This run uses the ASAP7 PDK with modified .lib files. The gates' delay, capacitance and power values were changed, so the results differ from those of the original ASAP7. The other PDK files (.lef, .gds, wire RC) are unchanged.

===== src/rtl/regbank_wr_arb.sv =====
// rtl/regbank_wr_arb.sv - round-robin write-port arbiter with bounded burst locking
module regbank_wr_arb #(
   parameter int NUM_REQ   = 3,
   parameter int SEL_W     = 6,
   parameter int DATA_W    = 64,
   parameter int MAX_BURST = 4
) (
   input  logic                      clk,
   input  logic                      rst_n,
   input  logic [NUM_REQ-1:0]        req_valid,
   input  logic [NUM_REQ-1:0]        req_lock,
   input  logic [NUM_REQ*SEL_W-1:0]  req_sel,
   input  logic [NUM_REQ*DATA_W-1:0] req_data,
   output logic [NUM_REQ-1:0]        req_ready,
   output logic                      regbank_we,
   output logic [SEL_W-1:0]          regbank_sel,
   output logic [DATA_W-1:0]         regbank_valout,
   output logic [1:0]                grant_id
);

   localparam int CNT_W = $clog2(MAX_BURST + 1);

   typedef enum logic {
      ST_OPEN   = 1'b0,
      ST_LOCKED = 1'b1
   } state_t;

   state_t           state_q, state_d;
   logic [1:0]       rr_ptr_q, rr_ptr_d;
   logic [1:0]       owner_q, owner_d;
   logic [CNT_W-1:0] burst_cnt_q, burst_cnt_d;

   logic              we_q;
   logic [SEL_W-1:0]  sel_q;
   logic [DATA_W-1:0] val_q;
   logic [1:0]        gid_q;

   logic              gnt_vld;
   logic [1:0]        gnt_idx;
   logic [SEL_W-1:0]  sel_mux;
   logic [DATA_W-1:0] data_mux;
   logic [2:0]        scan_sum;
   logic [1:0]        scan_idx;
   logic [CNT_W-1:0]  cnt_inc;

   // Index of the requester after i, wrapping at NUM_REQ.
   function automatic logic [1:0] wrap_inc(input logic [1:0] i);
      if (i == 2'(NUM_REQ - 1)) begin
         return 2'd0;
      end
      return i + 2'd1;
   endfunction

   // Grant selection plus next-state for pointer, lock owner and burst count.
   always_comb begin
      state_d     = state_q;
      rr_ptr_d    = rr_ptr_q;
      owner_d     = owner_q;
      burst_cnt_d = burst_cnt_q;
      gnt_vld     = 1'b0;
      gnt_idx     = 2'd0;
      scan_sum    = 3'd0;
      scan_idx    = 2'd0;
      cnt_inc     = burst_cnt_q + CNT_W'(1);

      if (state_q == ST_OPEN) begin
         // Search starting at rr_ptr; first valid requester wins.
         for (int k = 0; k < NUM_REQ; k++) begin
            scan_sum = {1'b0, rr_ptr_q} + 3'(k);
            if (scan_sum >= 3'(NUM_REQ)) begin
               scan_sum = scan_sum - 3'(NUM_REQ);
            end
            scan_idx = scan_sum[1:0];
            if (!gnt_vld && req_valid[scan_idx]) begin
               gnt_vld = 1'b1;
               gnt_idx = scan_idx;
            end
         end
         if (gnt_vld) begin
            if (req_lock[gnt_idx] && (MAX_BURST > 1)) begin
               state_d     = ST_LOCKED;
               owner_d     = gnt_idx;
               burst_cnt_d = CNT_W'(1);
            end else begin
               rr_ptr_d = wrap_inc(gnt_idx);
            end
         end
      end else begin
         // Only the owner may proceed; a missing beat ends the burst with a bubble.
         gnt_idx = owner_q;
         if (req_valid[owner_q]) begin
            gnt_vld = 1'b1;
            if (!req_lock[owner_q] || (cnt_inc == CNT_W'(MAX_BURST))) begin
               state_d     = ST_OPEN;
               rr_ptr_d    = wrap_inc(owner_q);
               burst_cnt_d = '0;
            end else begin
               burst_cnt_d = cnt_inc;
            end
         end else begin
            state_d     = ST_OPEN;
            rr_ptr_d    = wrap_inc(owner_q);
            burst_cnt_d = '0;
         end
      end

      if (!rst_n) begin
         gnt_vld = 1'b0;
      end
   end

   // One-hot ready and the granted requester's select/data.
   always_comb begin
      req_ready = '0;
      sel_mux   = '0;
      data_mux  = '0;
      for (int i = 0; i < NUM_REQ; i++) begin
         if (gnt_idx == 2'(i)) begin
            req_ready[i] = gnt_vld;
            sel_mux      = req_sel[i*SEL_W +: SEL_W];
            data_mux     = req_data[i*DATA_W +: DATA_W];
         end
      end
   end

   // Arbitration state registers; reset drops any lock in progress.
   always_ff @(posedge clk) begin
      if (!rst_n) begin
         state_q     <= ST_OPEN;
         rr_ptr_q    <= 2'd0;
         owner_q     <= 2'd0;
         burst_cnt_q <= '0;
      end else begin
         state_q     <= state_d;
         rr_ptr_q    <= rr_ptr_d;
         owner_q     <= owner_d;
         burst_cnt_q <= burst_cnt_d;
      end
   end

   // Registered write port; select/value/id hold when no beat transfers.
   always_ff @(posedge clk) begin
      if (!rst_n) begin
         we_q  <= 1'b0;
         sel_q <= '0;
         val_q <= '0;
         gid_q <= 2'd0;
      end else begin
         we_q <= gnt_vld;
         if (gnt_vld) begin
            sel_q <= sel_mux;
            val_q <= data_mux;
            gid_q <= gnt_idx;
         end
      end
   end

   assign regbank_we     = we_q;
   assign regbank_sel    = sel_q;
   assign regbank_valout = val_q;
   assign grant_id       = gid_q;

endmodule


===== config.mk =====
export PLATFORM = asap7
export DESIGN_NAME = regbank_wr_arb
export DESIGN_NICKNAME = d
export VERILOG_FILES = /design/src/rtl/regbank_wr_arb.sv
export SDC_FILE = /design/constraint.sdc
export NUM_CORES = 1
export LEC_CHECK = 0
export BC_NLDM_LIB_FILES = /design/modified/asap7sc7p5t_AO_RVT_FF_nldm_211120.lib /design/modified/asap7sc7p5t_INVBUF_RVT_FF_nldm_220122.lib /design/modified/asap7sc7p5t_OA_RVT_FF_nldm_211120.lib /design/modified/asap7sc7p5t_SIMPLE_RVT_FF_nldm_211120.lib /design/modified/asap7sc7p5t_SEQ_RVT_FF_nldm_220123.lib
export BUFFER_PORTS_ARGS = -buffer_cell BUFx2_ASAP7_75t_R
export CAP_MARGIN = 20
export CORE_ASPECT_RATIO = 1.2
export CORE_UTILIZATION = 41
export CORNER = BC
export DETAILED_ROUTE_END_ITERATION = 8
export GPL_TIMING_DRIVEN = 1
export PLACE_DENSITY = 0.81
export SLEW_MARGIN = 5
export SYNTH_ARGS = -nofsm -noshare
export SYNTH_HDL_FRONTEND = slang
export SYNTH_SLANG_ARGS = --single-unit

===== constraint.sdc =====
# times in ps, capacitances in fF
create_clock -name clk -period 160 [get_ports clk]
set_clock_uncertainty 15 [all_clocks]
set_input_delay 8 -clock clk [delete_from_list [all_inputs] [get_ports clk]]
set_output_delay 8 -clock clk [all_outputs]
set_load 2 [all_outputs]

===== asap7_excerpts/config.mk =====
# Excerpt of asap7/config.mk
# The design's config.mk overrides what is set with ?=.
export DONT_USE_CELLS          = *x1p*_ASAP7* *xp*_ASAP7*
export DONT_USE_CELLS          += SDF* ICG*
export MIN_ROUTING_LAYER       ?= M2
export MIN_CLK_ROUTING_LAYER   ?= M4
export MAX_ROUTING_LAYER       ?= M7

===== asap7_excerpts/tech.lef =====
# Excerpt of asap7/lef/asap7_tech_1x_201209.lef
LAYER M2
  TYPE ROUTING ;
  DIRECTION HORIZONTAL ;
  WIDTH 0.018 ;
  PITCH 0.045 0.036 ;
END M2
LAYER M3
  TYPE ROUTING ;
  DIRECTION VERTICAL ;
  PITCH 0.036 ;
  WIDTH 0.018 ;
END M3
LAYER M4
  TYPE ROUTING ;
  DIRECTION HORIZONTAL ;
  PITCH 0.048 ;
  WIDTH 0.024 ;
END M4
LAYER M5
  TYPE ROUTING ;
  DIRECTION VERTICAL ;
  PITCH 0.048 ;
  WIDTH 0.024 ;
END M5
LAYER M6
  TYPE ROUTING ;
  DIRECTION HORIZONTAL ;
  PITCH 0.064 ;
  WIDTH 0.032 ;
END M6
LAYER M7
  TYPE ROUTING ;
  DIRECTION VERTICAL ;
  PITCH 0.064 ;
  WIDTH 0.032 ;
  TYPE ROUTING ;
  DIRECTION VERTICAL ;
END M7
# Excerpt of asap7/lef/asap7sc7p5t_28_R_1x_220121a.lef
SITE asap7sc7p5t
  CLASS CORE ;
  SIZE 0.054 BY 0.270 ;
END asap7sc7p5t

===== asap7_excerpts/setRC.tcl =====
# Excerpt of asap7/setRC.tcl
# Resistance in kohm and capacitance in fF, per um of wire. Final timing uses extracted values instead.
set_layer_rc -layer M2 -resistance 4.62311E-02 -capacitance 1.84542E-01
set_layer_rc -layer M3 -resistance 3.63251E-02 -capacitance 1.53955E-01
set_layer_rc -layer M4 -resistance 2.03083E-02 -capacitance 1.89434E-01
set_layer_rc -layer M5 -resistance 1.93005E-02 -capacitance 1.71593E-01
set_layer_rc -layer M6 -resistance 1.18619E-02 -capacitance 1.76146E-01
set_layer_rc -layer M7 -resistance 1.25311E-02 -capacitance 1.47030E-01
set_wire_rc -signal -resistance 3.23151E-02 -capacitance 1.73323E-01
set_wire_rc -clock -resistance 5.13971E-02 -capacitance 1.44549E-01

===== asap7_excerpts/modified/cells.lib =====
/* Modified .lib (not the original ASAP7 values) */
/* Excerpt of the modified library that the flow read. Cells: for some kinds of gate, the type with
   the most total area after synthesis. Some cells of the worst setup path after layout are
   included. Delay tables are given for some arcs of that path, cut to the rows and columns near its
   slews and loads. Of an arc's conditions, only those that set its delay on the path are kept.
   Further tables are examples, with their first few index points only. All files have the units and
   conditions of the first. Everything else is left out. */
/* /design/modified/asap7sc7p5t_AO_RVT_FF_nldm_211120.lib (modified) */
library (asap7sc7p5t_AO_RVT_FF_nldm_211120) {
  delay_model : table_lookup;
  capacitive_load_unit (1,ff);
  leakage_power_unit : "1pW";
  time_unit : "1ps";
  voltage_unit : "1V";
  input_threshold_pct_fall : 50;
  input_threshold_pct_rise : 50;
  nom_voltage : 0.77;
  output_threshold_pct_fall : 50;
  output_threshold_pct_rise : 50;
  slew_lower_threshold_pct_fall : 10;
  slew_lower_threshold_pct_rise : 10;
  slew_upper_threshold_pct_fall : 90;
  slew_upper_threshold_pct_rise : 90;
  lu_table_template (delay_template_7x7_x1) {
    variable_1 : input_net_transition;
    variable_2 : total_output_net_capacitance;
  }
  power_lut_template (power_template_7x7_x1) {
    variable_1 : input_transition_time;
    variable_2 : total_output_net_capacitance;
  }
  cell (AO21x2_ASAP7_75t_R) {
    area : 0.10206;
    pin (Y) {
      direction : output;
      function : "(A1 * A2) + (B)";
      timing () {
        related_pin : "A1";
        timing_sense : positive_unate;
        timing_type : combinational;
        cell_rise (delay_template_7x7_x1) {
          index_1 ("5, 10");
          index_2 ("2.88, 5.76");
          values ( \
            "14.5349, 18.1543", \
            "15.3035, 18.9182" \
          );
        }
      }
    }
    pin (A1) {
      direction : input;
      capacitance : 0.576261;
    }
    pin (A2) {
      direction : input;
      capacitance : 0.591069;
    }
    pin (B) {
      direction : input;
      capacitance : 0.591304;
    }
  }
  cell (AO222x2_ASAP7_75t_R) {
    area : 0.17496;
    leakage_power () {
      value : 60.3574;
    }
    pin (Y) {
      direction : output;
      function : "(A1 * A2) + (B1 * B2) + (C1 * C2)";
      timing () {
        related_pin : "B2";
        timing_sense : positive_unate;
        timing_type : combinational;
        when : "(A1 * !A2 * B1 * C1 * !C2)";
        cell_fall (delay_template_7x7_x1) {
          index_1 ("20, 40");
          index_2 ("1.44, 2.88");
          values ( \
            "28.0993, 30.711", \
            "32.0135, 34.6359" \
          );
        }
      }
      internal_power () {
        related_pin : "C2";
        when : "(!A1 * !A2 * !B1 * !B2 * C1)";
        rise_power (power_template_7x7_x1) {
          index_1 ("5, 10");
          index_2 ("1.44, 2.88, 5.76");
          values ( \
            "0.131899, 0.136762, 0.14296", \
            "0.129115, 0.133892, 0.140303" \
          );
        }
      }
    }
    pin (A1) {
      direction : input;
      capacitance : 0.569168;
    }
    pin (A2) {
      direction : input;
      capacitance : 0.537424;
    }
    pin (B1) {
      direction : input;
      capacitance : 0.565601;
    }
    pin (B2) {
      direction : input;
      capacitance : 0.522438;
    }
    pin (C1) {
      direction : input;
      capacitance : 0.606698;
    }
    pin (C2) {
      direction : input;
      capacitance : 0.566698;
    }
  }
}
/* /design/modified/asap7sc7p5t_INVBUF_RVT_FF_nldm_220122.lib (modified) */
library (asap7sc7p5t_INVBUF_RVT_FF_nldm_211120) {
  lu_table_template (delay_template_7x7_x1) {
    variable_1 : input_net_transition;
    variable_2 : total_output_net_capacitance;
  }
  power_lut_template (power_template_7x7_x1) {
    variable_1 : input_transition_time;
    variable_2 : total_output_net_capacitance;
  }
  cell (BUFx2_ASAP7_75t_R) {
    area : 0.0729;
    leakage_power () {
      value : 45.2289;
    }
    pin (Y) {
      direction : output;
      function : "A";
    }
    pin (A) {
      direction : input;
      capacitance : 0.634746;
    }
  }
  cell (BUFx6f_ASAP7_75t_R) {
    area : 0.1458;
    pin (Y) {
      direction : output;
      function : "A";
      timing () {
        related_pin : "A";
        timing_sense : positive_unate;
        timing_type : combinational;
        cell_fall (delay_template_7x7_x1) {
          index_1 ("5, 10, 20");
          index_2 ("2.88, 5.76, 11.52, 23.04, 46.08");
          values ( \
            "5.94767, 6.77943, 8.17719, 10.6568, 15.3717", \
            "6.8162, 7.64189, 9.04995, 11.5245, 16.2389", \
            "8.38471, 9.2232, 10.6055, 13.0786, 17.8055" \
          );
        }
      }
    }
    pin (A) {
      direction : input;
      capacitance : 1.46648;
    }
  }
  cell (INVx1_ASAP7_75t_R) {
    area : 0.04374;
    leakage_power () {
      value : 23.4837;
    }
    pin (Y) {
      direction : output;
      function : "!A";
      timing () {
        related_pin : "A";
        timing_sense : negative_unate;
        timing_type : combinational;
        cell_rise (delay_template_7x7_x1) {
          index_1 ("5, 10, 20");
          index_2 ("0.72, 1.44");
          values ( \
            "4.22141, 5.82654", \
            "5.42272, 7.19338", \
            "7.1228, 9.47477" \
          );
        }
      }
      internal_power () {
        related_pin : "A";
        rise_power (power_template_7x7_x1) {
          index_1 ("5, 10, 20");
          index_2 ("0.72, 1.44, 2.88");
          values ( \
            "0.132697, 0.136666, 0.139922", \
            "0.127764, 0.130153, 0.13257", \
            "0.129487, 0.130421, 0.131199" \
          );
        }
      }
    }
    pin (A) {
      direction : input;
      capacitance : 0.793111;
    }
  }
}
/* /design/modified/asap7sc7p5t_OA_RVT_FF_nldm_211120.lib (modified) */
library (asap7sc7p5t_OA_RVT_FF_nldm_211120) {
  lu_table_template (delay_template_7x7_x1) {
    variable_1 : input_net_transition;
    variable_2 : total_output_net_capacitance;
  }
  cell (OA21x2_ASAP7_75t_R) {
    area : 0.10206;
    leakage_power () {
      value : 56.8286;
    }
    pin (Y) {
      direction : output;
      function : "(A1 * B) + (A2 * B)";
      timing () {
        related_pin : "A1";
        timing_sense : positive_unate;
        timing_type : combinational;
        cell_rise (delay_template_7x7_x1) {
          index_1 ("5, 10");
          index_2 ("1.44, 2.88");
          values ( \
            "11.2039, 13.0166", \
            "12.2508, 14.064" \
          );
        }
      }
    }
    pin (A1) {
      direction : input;
      capacitance : 0.581256;
    }
    pin (A2) {
      direction : input;
      capacitance : 0.609581;
    }
    pin (B) {
      direction : input;
      capacitance : 0.598142;
    }
  }
}
/* /design/modified/asap7sc7p5t_SIMPLE_RVT_FF_nldm_211120.lib (modified) */
library (asap7sc7p5t_SIMPLE_RVT_FF_nldm_250407) {
  lu_table_template (delay_template_7x7) {
    variable_1 : input_net_transition;
    variable_2 : total_output_net_capacitance;
  }
  cell (AND2x4_ASAP7_75t_R) {
    area : 0.1458;
    cell_leakage_power : 69.4575;
    leakage_power () {
      value : 69.4575;
    }
    pin (Y) {
      direction : output;
      function : "(A * B)";
      timing () {
        related_pin : "B";
        timing_sense : positive_unate;
        timing_type : combinational;
        cell_rise (delay_template_7x7) {
          index_1 ("10, 20");
          index_2 ("2.88, 5.76");
          values ( \
            "13.0253, 15.1187", \
            "15.191, 17.2967" \
          );
        }
      }
    }
    pin (A) {
      direction : input;
      capacitance : 1.46678;
    }
    pin (B) {
      direction : input;
      capacitance : 1.41349;
    }
  }
  cell (NAND2x1_ASAP7_75t_R) {
    area : 0.08748;
    cell_leakage_power : 48.195;
    leakage_power () {
      value : 48.195;
    }
    pin (Y) {
      direction : output;
      function : "(!A) + (!B)";
      timing () {
        related_pin : "A";
        timing_sense : negative_unate;
        timing_type : combinational;
        cell_rise (delay_template_7x7) {
          index_1 ("5, 10");
          index_2 ("0.72, 1.44");
          values ( \
            "7.44474, 9.36691", \
            "9.01822, 10.9519" \
          );
        }
      }
    }
    pin (A) {
      direction : input;
      capacitance : 1.17609;
    }
    pin (B) {
      direction : input;
      capacitance : 1.1778;
    }
  }
  cell (NOR2x1_ASAP7_75t_R) {
    area : 0.08748;
    cell_leakage_power : 23.3952;
    leakage_power () {
      value : 23.3952;
    }
    pin (Y) {
      direction : output;
      function : "(!A * !B)";
    }
    pin (A) {
      direction : input;
      capacitance : 1.48164;
    }
    pin (B) {
      direction : input;
      capacitance : 1.5017;
    }
  }
  cell (NOR2x2_ASAP7_75t_R) {
    area : 0.1458;
    pin (Y) {
      direction : output;
      function : "(!A * !B)";
      timing () {
        related_pin : "B";
        timing_sense : negative_unate;
        timing_type : combinational;
        cell_fall (delay_template_7x7) {
          index_1 ("10, 20");
          index_2 ("1.44, 2.88, 5.76, 11.52");
          values ( \
            "5.69358, 7.25752, 10.0423, 15.4406", \
            "7.05864, 9.12687, 12.44, 17.9164" \
          );
        }
      }
    }
    pin (A) {
      direction : input;
      capacitance : 2.8673;
    }
    pin (B) {
      direction : input;
      capacitance : 3.02815;
    }
  }
  cell (OR3x1_ASAP7_75t_R) {
    area : 0.08748;
    cell_leakage_power : 34.2191;
    leakage_power () {
      value : 34.2191;
    }
    pin (Y) {
      direction : output;
      function : "(A) + (B) + (C)";
      timing () {
        related_pin : "A";
        timing_sense : positive_unate;
        timing_type : combinational;
        cell_rise (delay_template_7x7) {
          index_1 ("5, 10, 20");
          index_2 ("0.72, 1.44");
          values ( \
            "9.48625, 11.4628", \
            "10.8226, 12.8016", \
            "12.6479, 14.6555" \
          );
        }
      }
    }
    pin (A) {
      direction : input;
      capacitance : 0.804045;
    }
    pin (B) {
      direction : input;
      capacitance : 0.75422;
    }
    pin (C) {
      direction : input;
      capacitance : 0.79491;
    }
  }
}
/* /design/modified/asap7sc7p5t_SEQ_RVT_FF_nldm_220123.lib (modified) */
library (asap7sc7p5t_SEQ_RVT_FF_nldm_220123) {
  lu_table_template (delay_template_7x7) {
    variable_1 : input_net_transition;
    variable_2 : total_output_net_capacitance;
  }
  power_lut_template (passive_power_template_7x1) {
    variable_1 : input_transition_time;
  }
  cell (DFFHQNx1_ASAP7_75t_R) {
    area : 0.2916;
    leakage_power () {
      value : 88.9118;
    }
    pin (QN) {
      direction : output;
      function : "IQN";
      timing () {
        related_pin : "CLK";
        timing_sense : non_unate;
        timing_type : rising_edge;
        cell_rise (delay_template_7x7) {
          index_1 ("10, 20");
          index_2 ("0.72, 1.44, 2.88, 5.76");
          values ( \
            "20.8434, 22.7854, 26.0026, 31.3935", \
            "22.3561, 24.3227, 27.5357, 32.9154" \
          );
        }
      }
    }
    pin (CLK) {
      direction : input;
      capacitance : 0.626412;
      internal_power () {
        when : "(!D * !QN)";
        fall_power (passive_power_template_7x1) {
          index_1 ("5, 10, 20");
          values ( \
            "0.642345, 0.63716, 0.632546" \
          );
        }
      }
    }
    pin (D) {
      direction : input;
      capacitance : 0.74562;
    }
    ff (IQN,IQNN) {
      clocked_on : "CLK";
      next_state : "!D";
    }
  }
}

Results with the modified .lib:
* Use of the excerpt's cells after synthesis
** Cells by type
- DFFHQNx1 :: count 81, area of all instances 23.620 µm²
- AO222x2 :: count 68, area of all instances 11.897 µm²
- INVx1 :: count 84, area of all instances 3.674 µm²
- BUFx2 :: count 25, area of all instances 1.822 µm²
- OA21x2 :: count 7, area of all instances 0.714 µm²
- AND2x4 :: count 4, area of all instances 0.583 µm²
- OR3x1 :: count 6, area of all instances 0.525 µm²
- NAND2x1 :: count 5, area of all instances 0.437 µm²
- NOR2x1 :: count 5, area of all instances 0.437 µm²
- BUFx6f :: count 2, area of all instances 0.292 µm²
- NOR2x2 :: count 1, area of all instances 0.146 µm²
- AO21x2 :: count 1, area of all instances 0.102 µm²
- other types (24) :: count 138, area of all instances 16.607 µm²
- all cells :: count 427, area of all instances 60.857 µm²

* Cell delays on the worst setup path of the routed design
Extracted parasitics: loads include the wires, and delays are computed at the effective capacitance, not at the whole load.
** Start of the path
- Path type :: reg-to-reg
- Launch clock arrival :: 24.0 ps
** Arcs
- DFFHQNx1 :: arc CLK -> QN, transitions rise -> rise, wire delay to the input 0.0 ps, input slew 11.3 ps, load 2.49 fF, cell delay 25.3 ps
- AND2x4 :: arc B -> Y, transitions rise -> rise, wire delay to the input 0.1 ps, input slew 14.1 ps, load 1.92 fF, cell delay 13.2 ps
- AO211x2 :: arc A2 -> Y, transitions rise -> rise, wire delay to the input 0.2 ps, input slew 5.8 ps, load 1.44 fF, cell delay 16.9 ps
- AO21x2 :: arc A1 -> Y, transitions rise -> rise, wire delay to the input 0.0 ps, input slew 7.8 ps, load 3.87 fF, cell delay 16.1 ps
- NOR2x2 :: arc B -> Y, transitions rise -> fall, wire delay to the input 0.3 ps, input slew 13.2 ps, load 3.26 fF, cell delay 8.1 ps
- BUFx3 :: arc A -> Y, transitions fall -> fall, wire delay to the input 0.3 ps, input slew 13.4 ps, load 3.27 fF, cell delay 8.5 ps
- BUFx6f :: arc A -> Y, transitions fall -> fall, wire delay to the input 0.1 ps, input slew 4.7 ps, load 2.50 fF, cell delay 5.7 ps
- BUFx3 :: arc A -> Y, transitions fall -> fall, wire delay to the input 0.2 ps, input slew 2.9 ps, load 1.62 fF, cell delay 5.9 ps
- BUFx6f :: arc A -> Y, transitions fall -> fall, wire delay to the input 0.2 ps, input slew 3.2 ps, load 25.89 fF, cell delay 7.7 ps
- AO222x2 :: arc B2 -> Y, transitions fall -> fall, wire delay to the input 10.2 ps, input slew 33.5 ps, load 1.22 fF, cell delay 30.3 ps
** At the end point
- Data arrival time :: 173.4 ps
- Required time :: 166.5 ps
- Setup slack :: -6.9 ps

Results with the modified .lib:
==> results.sh <==
export IMPL_critPathBufInv=4
export IMPL_crit_path_start_kind="flop"
export IMPL_post_route_drc_count=0
export IMPL_die_w_um=13.1
export IMPL_cpPeakStageDelay_ps=30
export IMPL_wl_per_cell_um=2.55
export IMPL_slowest_stage="AO222x2"
export IMPL_vias_per_cell=7.11
export IMPL_initial_utilization_pct=41.6
export IMPL_grt_max_degree=37
export IMPL_boundaryPins=294
export IMPL_yosys_area_top_type="DFFHQNx1"
export IMPL_num_vias=8699
export IMPL_dpl_hpwl_um=1560
export IMPL_tritoncts="done"
export IMPL_seq_area_frac_synth_pct=38.8
export IMPL_grt_pass1_wl_um=3440
export IMPL_clk_latency_ps=24
export IMPL_reg2regPathDepth=9
export IMPL_row_count=49
export IMPL_diodes=0
export IMPL_netlist_area_um2=60.9
export IMPL_ant_nets=0
export IMPL_r2r_slack_ps=-7
export IMPL_critical_path_endpoint_type="flop"
export IMPL_clk_pin_slew_worst_paths_ps=14
export IMPL_reg2reg_to="regbank_valout[52]"
export IMPL_crit_required_ps=167
export IMPL_relSlewSlack_pct=89.2
export IMPL_grt_pass1_vias=7019
export IMPL_cts_root_buffer="BUFx4"
export IMPL_min_path_type="input port to flop"
export IMPL_tightest_slew_ps=34.6
export IMPL_hold_ws_ps=-6.57
export IMPL_syn_nets=645
export IMPL_hold_path_startpoint="req_data[106]"
export IMPL_setup_viol=45
export IMPL_synth_seq_cells=81
export IMPL_m3_length_um=1610
export IMPL_cp_cell_sequence="AND2x4, AO211x2, AO21x2, NOR2x2, BUFx3, BUFx6f, BUFx3, BUFx6f, AO222x2"
export IMPL_reg2reg_from="owner_q[1]"
export IMPL_drt_wl_total_um=3120
export IMPL_gr_total_overflow=0
export IMPL_multi_input_area_um2=30.2
export IMPL_hold_violations=51
export IMPL_total_power_mw=3.37
export IMPL_p_per_area_nw_per_um2=28600
export IMPL_routabilityCongestion=0.566
export IMPL_dr_pass1_iters=4
export IMPL_crit_type="flop to flop"
export IMPL_worst_slack_ps=-6.93
export IMPL_dr_first_iter_drc_count=188
export IMPL_period_share_pct=104
export IMPL_violations="hold timing, setup timing"
export IMPL_arrival_ps=173
export IMPL_hold_end="regbank_valout[42]"
export IMPL_status="finished with violations"
export IMPL_min_period_ps=167
export IMPL_drive_gt1_share_pct=78.7
export IMPL_syn_to_final_growth_pct=93.5
export IMPL_final_cell_mix="666 x BUFx2, 81 x INVx1, 80 x DFFHQNx1"
export IMPL_synthCells=427
export IMPL_cts_sinks=81
export IMPL_layout_commonest_cell="BUFx2"
export IMPL_clockBufferDepth=2
export IMPL_num_fill_cells=522
export IMPL_cp_max_fo=34
export IMPL_fmax_mhz=5990
export IMPL_final_util_pct=80.4
export IMPL_synth_top_area_share_pct=38.8
export IMPL_final_max_slew_violation_count=0
export IMPL_avgSynthCellArea_um2=0.143
export IMPL_place_port_buffers=293
export IMPL_cp_top_family="compound AO/OA/AOI/OAI gates"
export IMPL_die_area_um2=201
export IMPL_leakage_nw=35.7
export IMPL_holdPathStages=4
export IMPL_htreeDepth=3
export IMPL_rsz0062_at_grt="true"
export IMPL_synth_area_leaders="DFFHQNx1 39%, AO222x2 20%, AO22x1 13%"
export IMPL_coreArea_um2=146
export IMPL_ir_drop_mv=18.6
export IMPL_cts_buffers=9
export IMPL_grtUsageTotal_pct=13.3
export IMPL_yosysUniqueCellTypes=36
export IMPL_wl_m2_um=801
export IMPL_fp_dieH_um=15.3
export IMPL_synth_warnings=1
export IMPL_seqCellArea_um2=23.6
export IMPL_maxCapViolCount=0
export IMPL_route_m4_wl_um=411
export IMPL_fin_nets=1339
[through the flow]
| step | hold WS (ps) | area, µm² | cells | setup TNS, ps | setup slack, ps |
|---|---|---|---|---|---|
| after floorplan | -5.72 | 60.9 | 427 | -0.457 | -0.457 |
| after global placement | 5.33 | 85.1 | 809 | 0 | 3.16 |
| after detailed placement | 5.35 | 85.1 | 809 | 0 | 0.636 |
| after CTS | -7.92 | 102 | 1012 | -15.1 | -1.03 |
| after global routing | -7.06 | 118 | 1223 | -218 | -7.69 |
| final | -6.57 | 118 | 1223 | -131 | -6.93 |
[worst min-delay path: stages]
cell     delay, ps
BUFx2            5
BUFx2            6
BUFx2            6
AO222x2         16
[layer usage]
layer / vias to the layer above / part of all wire, % / track usage (%)
M7: - / 0 / 0
M6: 0 / 0 / 0
M5: 2 / 9.2 / 6.76
M4: 264 / 13 / 3.92
M3: 1023 / 52 / 28.5
M2: 4375 / 26 / 25.7
M1: 3035 / - / -
[cells in the mapped netlist, drive strengths merged]
master   n
AO211    1
AO21    11
OA222    2
AND2     9
DFFHQN  81
OAI22    1
OR3      7
AOI21    5
OR4      3
NOR3     1
AO222   68
OA211    5
NOR2     6
AO22    69
INV     88
NAND2    6
AND3     3
BUF     42
OR2      1
OA21     7
AO32     3
OAI21    3
AOI211   3
AND4     2
[flip-flops by register name (all words and copies together) (netlist names)]
signal / cells
burst_cnt_q: 3
state_q: 1
regbank_valout: 64
owner_q: 2
rr_ptr_q: 2
regbank_we: 1
grant_id: 2
regbank_sel: 6
[cell type report]
class / instances / share of cell area [%]
clock buffers: 10 / 0.842
clock inverters: 5 / 0.495
inverters: 88 / 3.38
multi-input cells: 216 / 25.7
flip-flops and latches: 81 / 20.1
well taps: 98 / 2.43
repair buffers: 725 / 47.1
[what timing repair did]
action                                  4_1_cts  5_1_grt
gates resized for setup                      40       27
cloned                                        2        3
hold buffers                                170      205
endpoints found under the setup margin        3       74
setup buffers                                16        4
endpoints found under the hold margin        78       71
pin swaps                                    23       34
[worst max path at each step]
stage | from | to | depth (start not counted)
3_3_place_gp | rr_ptr_q[0] | regbank_sel[4] | 7
2_1_floorplan | rr_ptr_q[0] | rr_ptr_q[1] | 6
4_1_cts | owner_q[0] | regbank_valout[27] | 9
3_5_place_dp | rr_ptr_q[0] | regbank_valout[55] | 7
6_report | owner_q[1] | regbank_valout[52] | 9
5_1_grt | owner_q[1] | regbank_valout[27] | 9
[kinds of logic after synthesis]
logic type             count (synthesis)  synth area share (%)
and+or+nand+nor                       38                  6.32
AOI/OAI and AO/OA                    178                  42.6
buffers and inverters                130                  12.3
DFF                                   81                  38.8
[where the power goes]
part,internal [mW],total [mW],leakage (nW),switching [mW]
combinational,0.914,1.84,27.4,0.927
sequential,0.964,1.05,7.73,0.0851
clock,0.155,0.476,0.564,0.321
total,2.03,3.37,35.7,1.33
(Power assumes the default switching activity.)
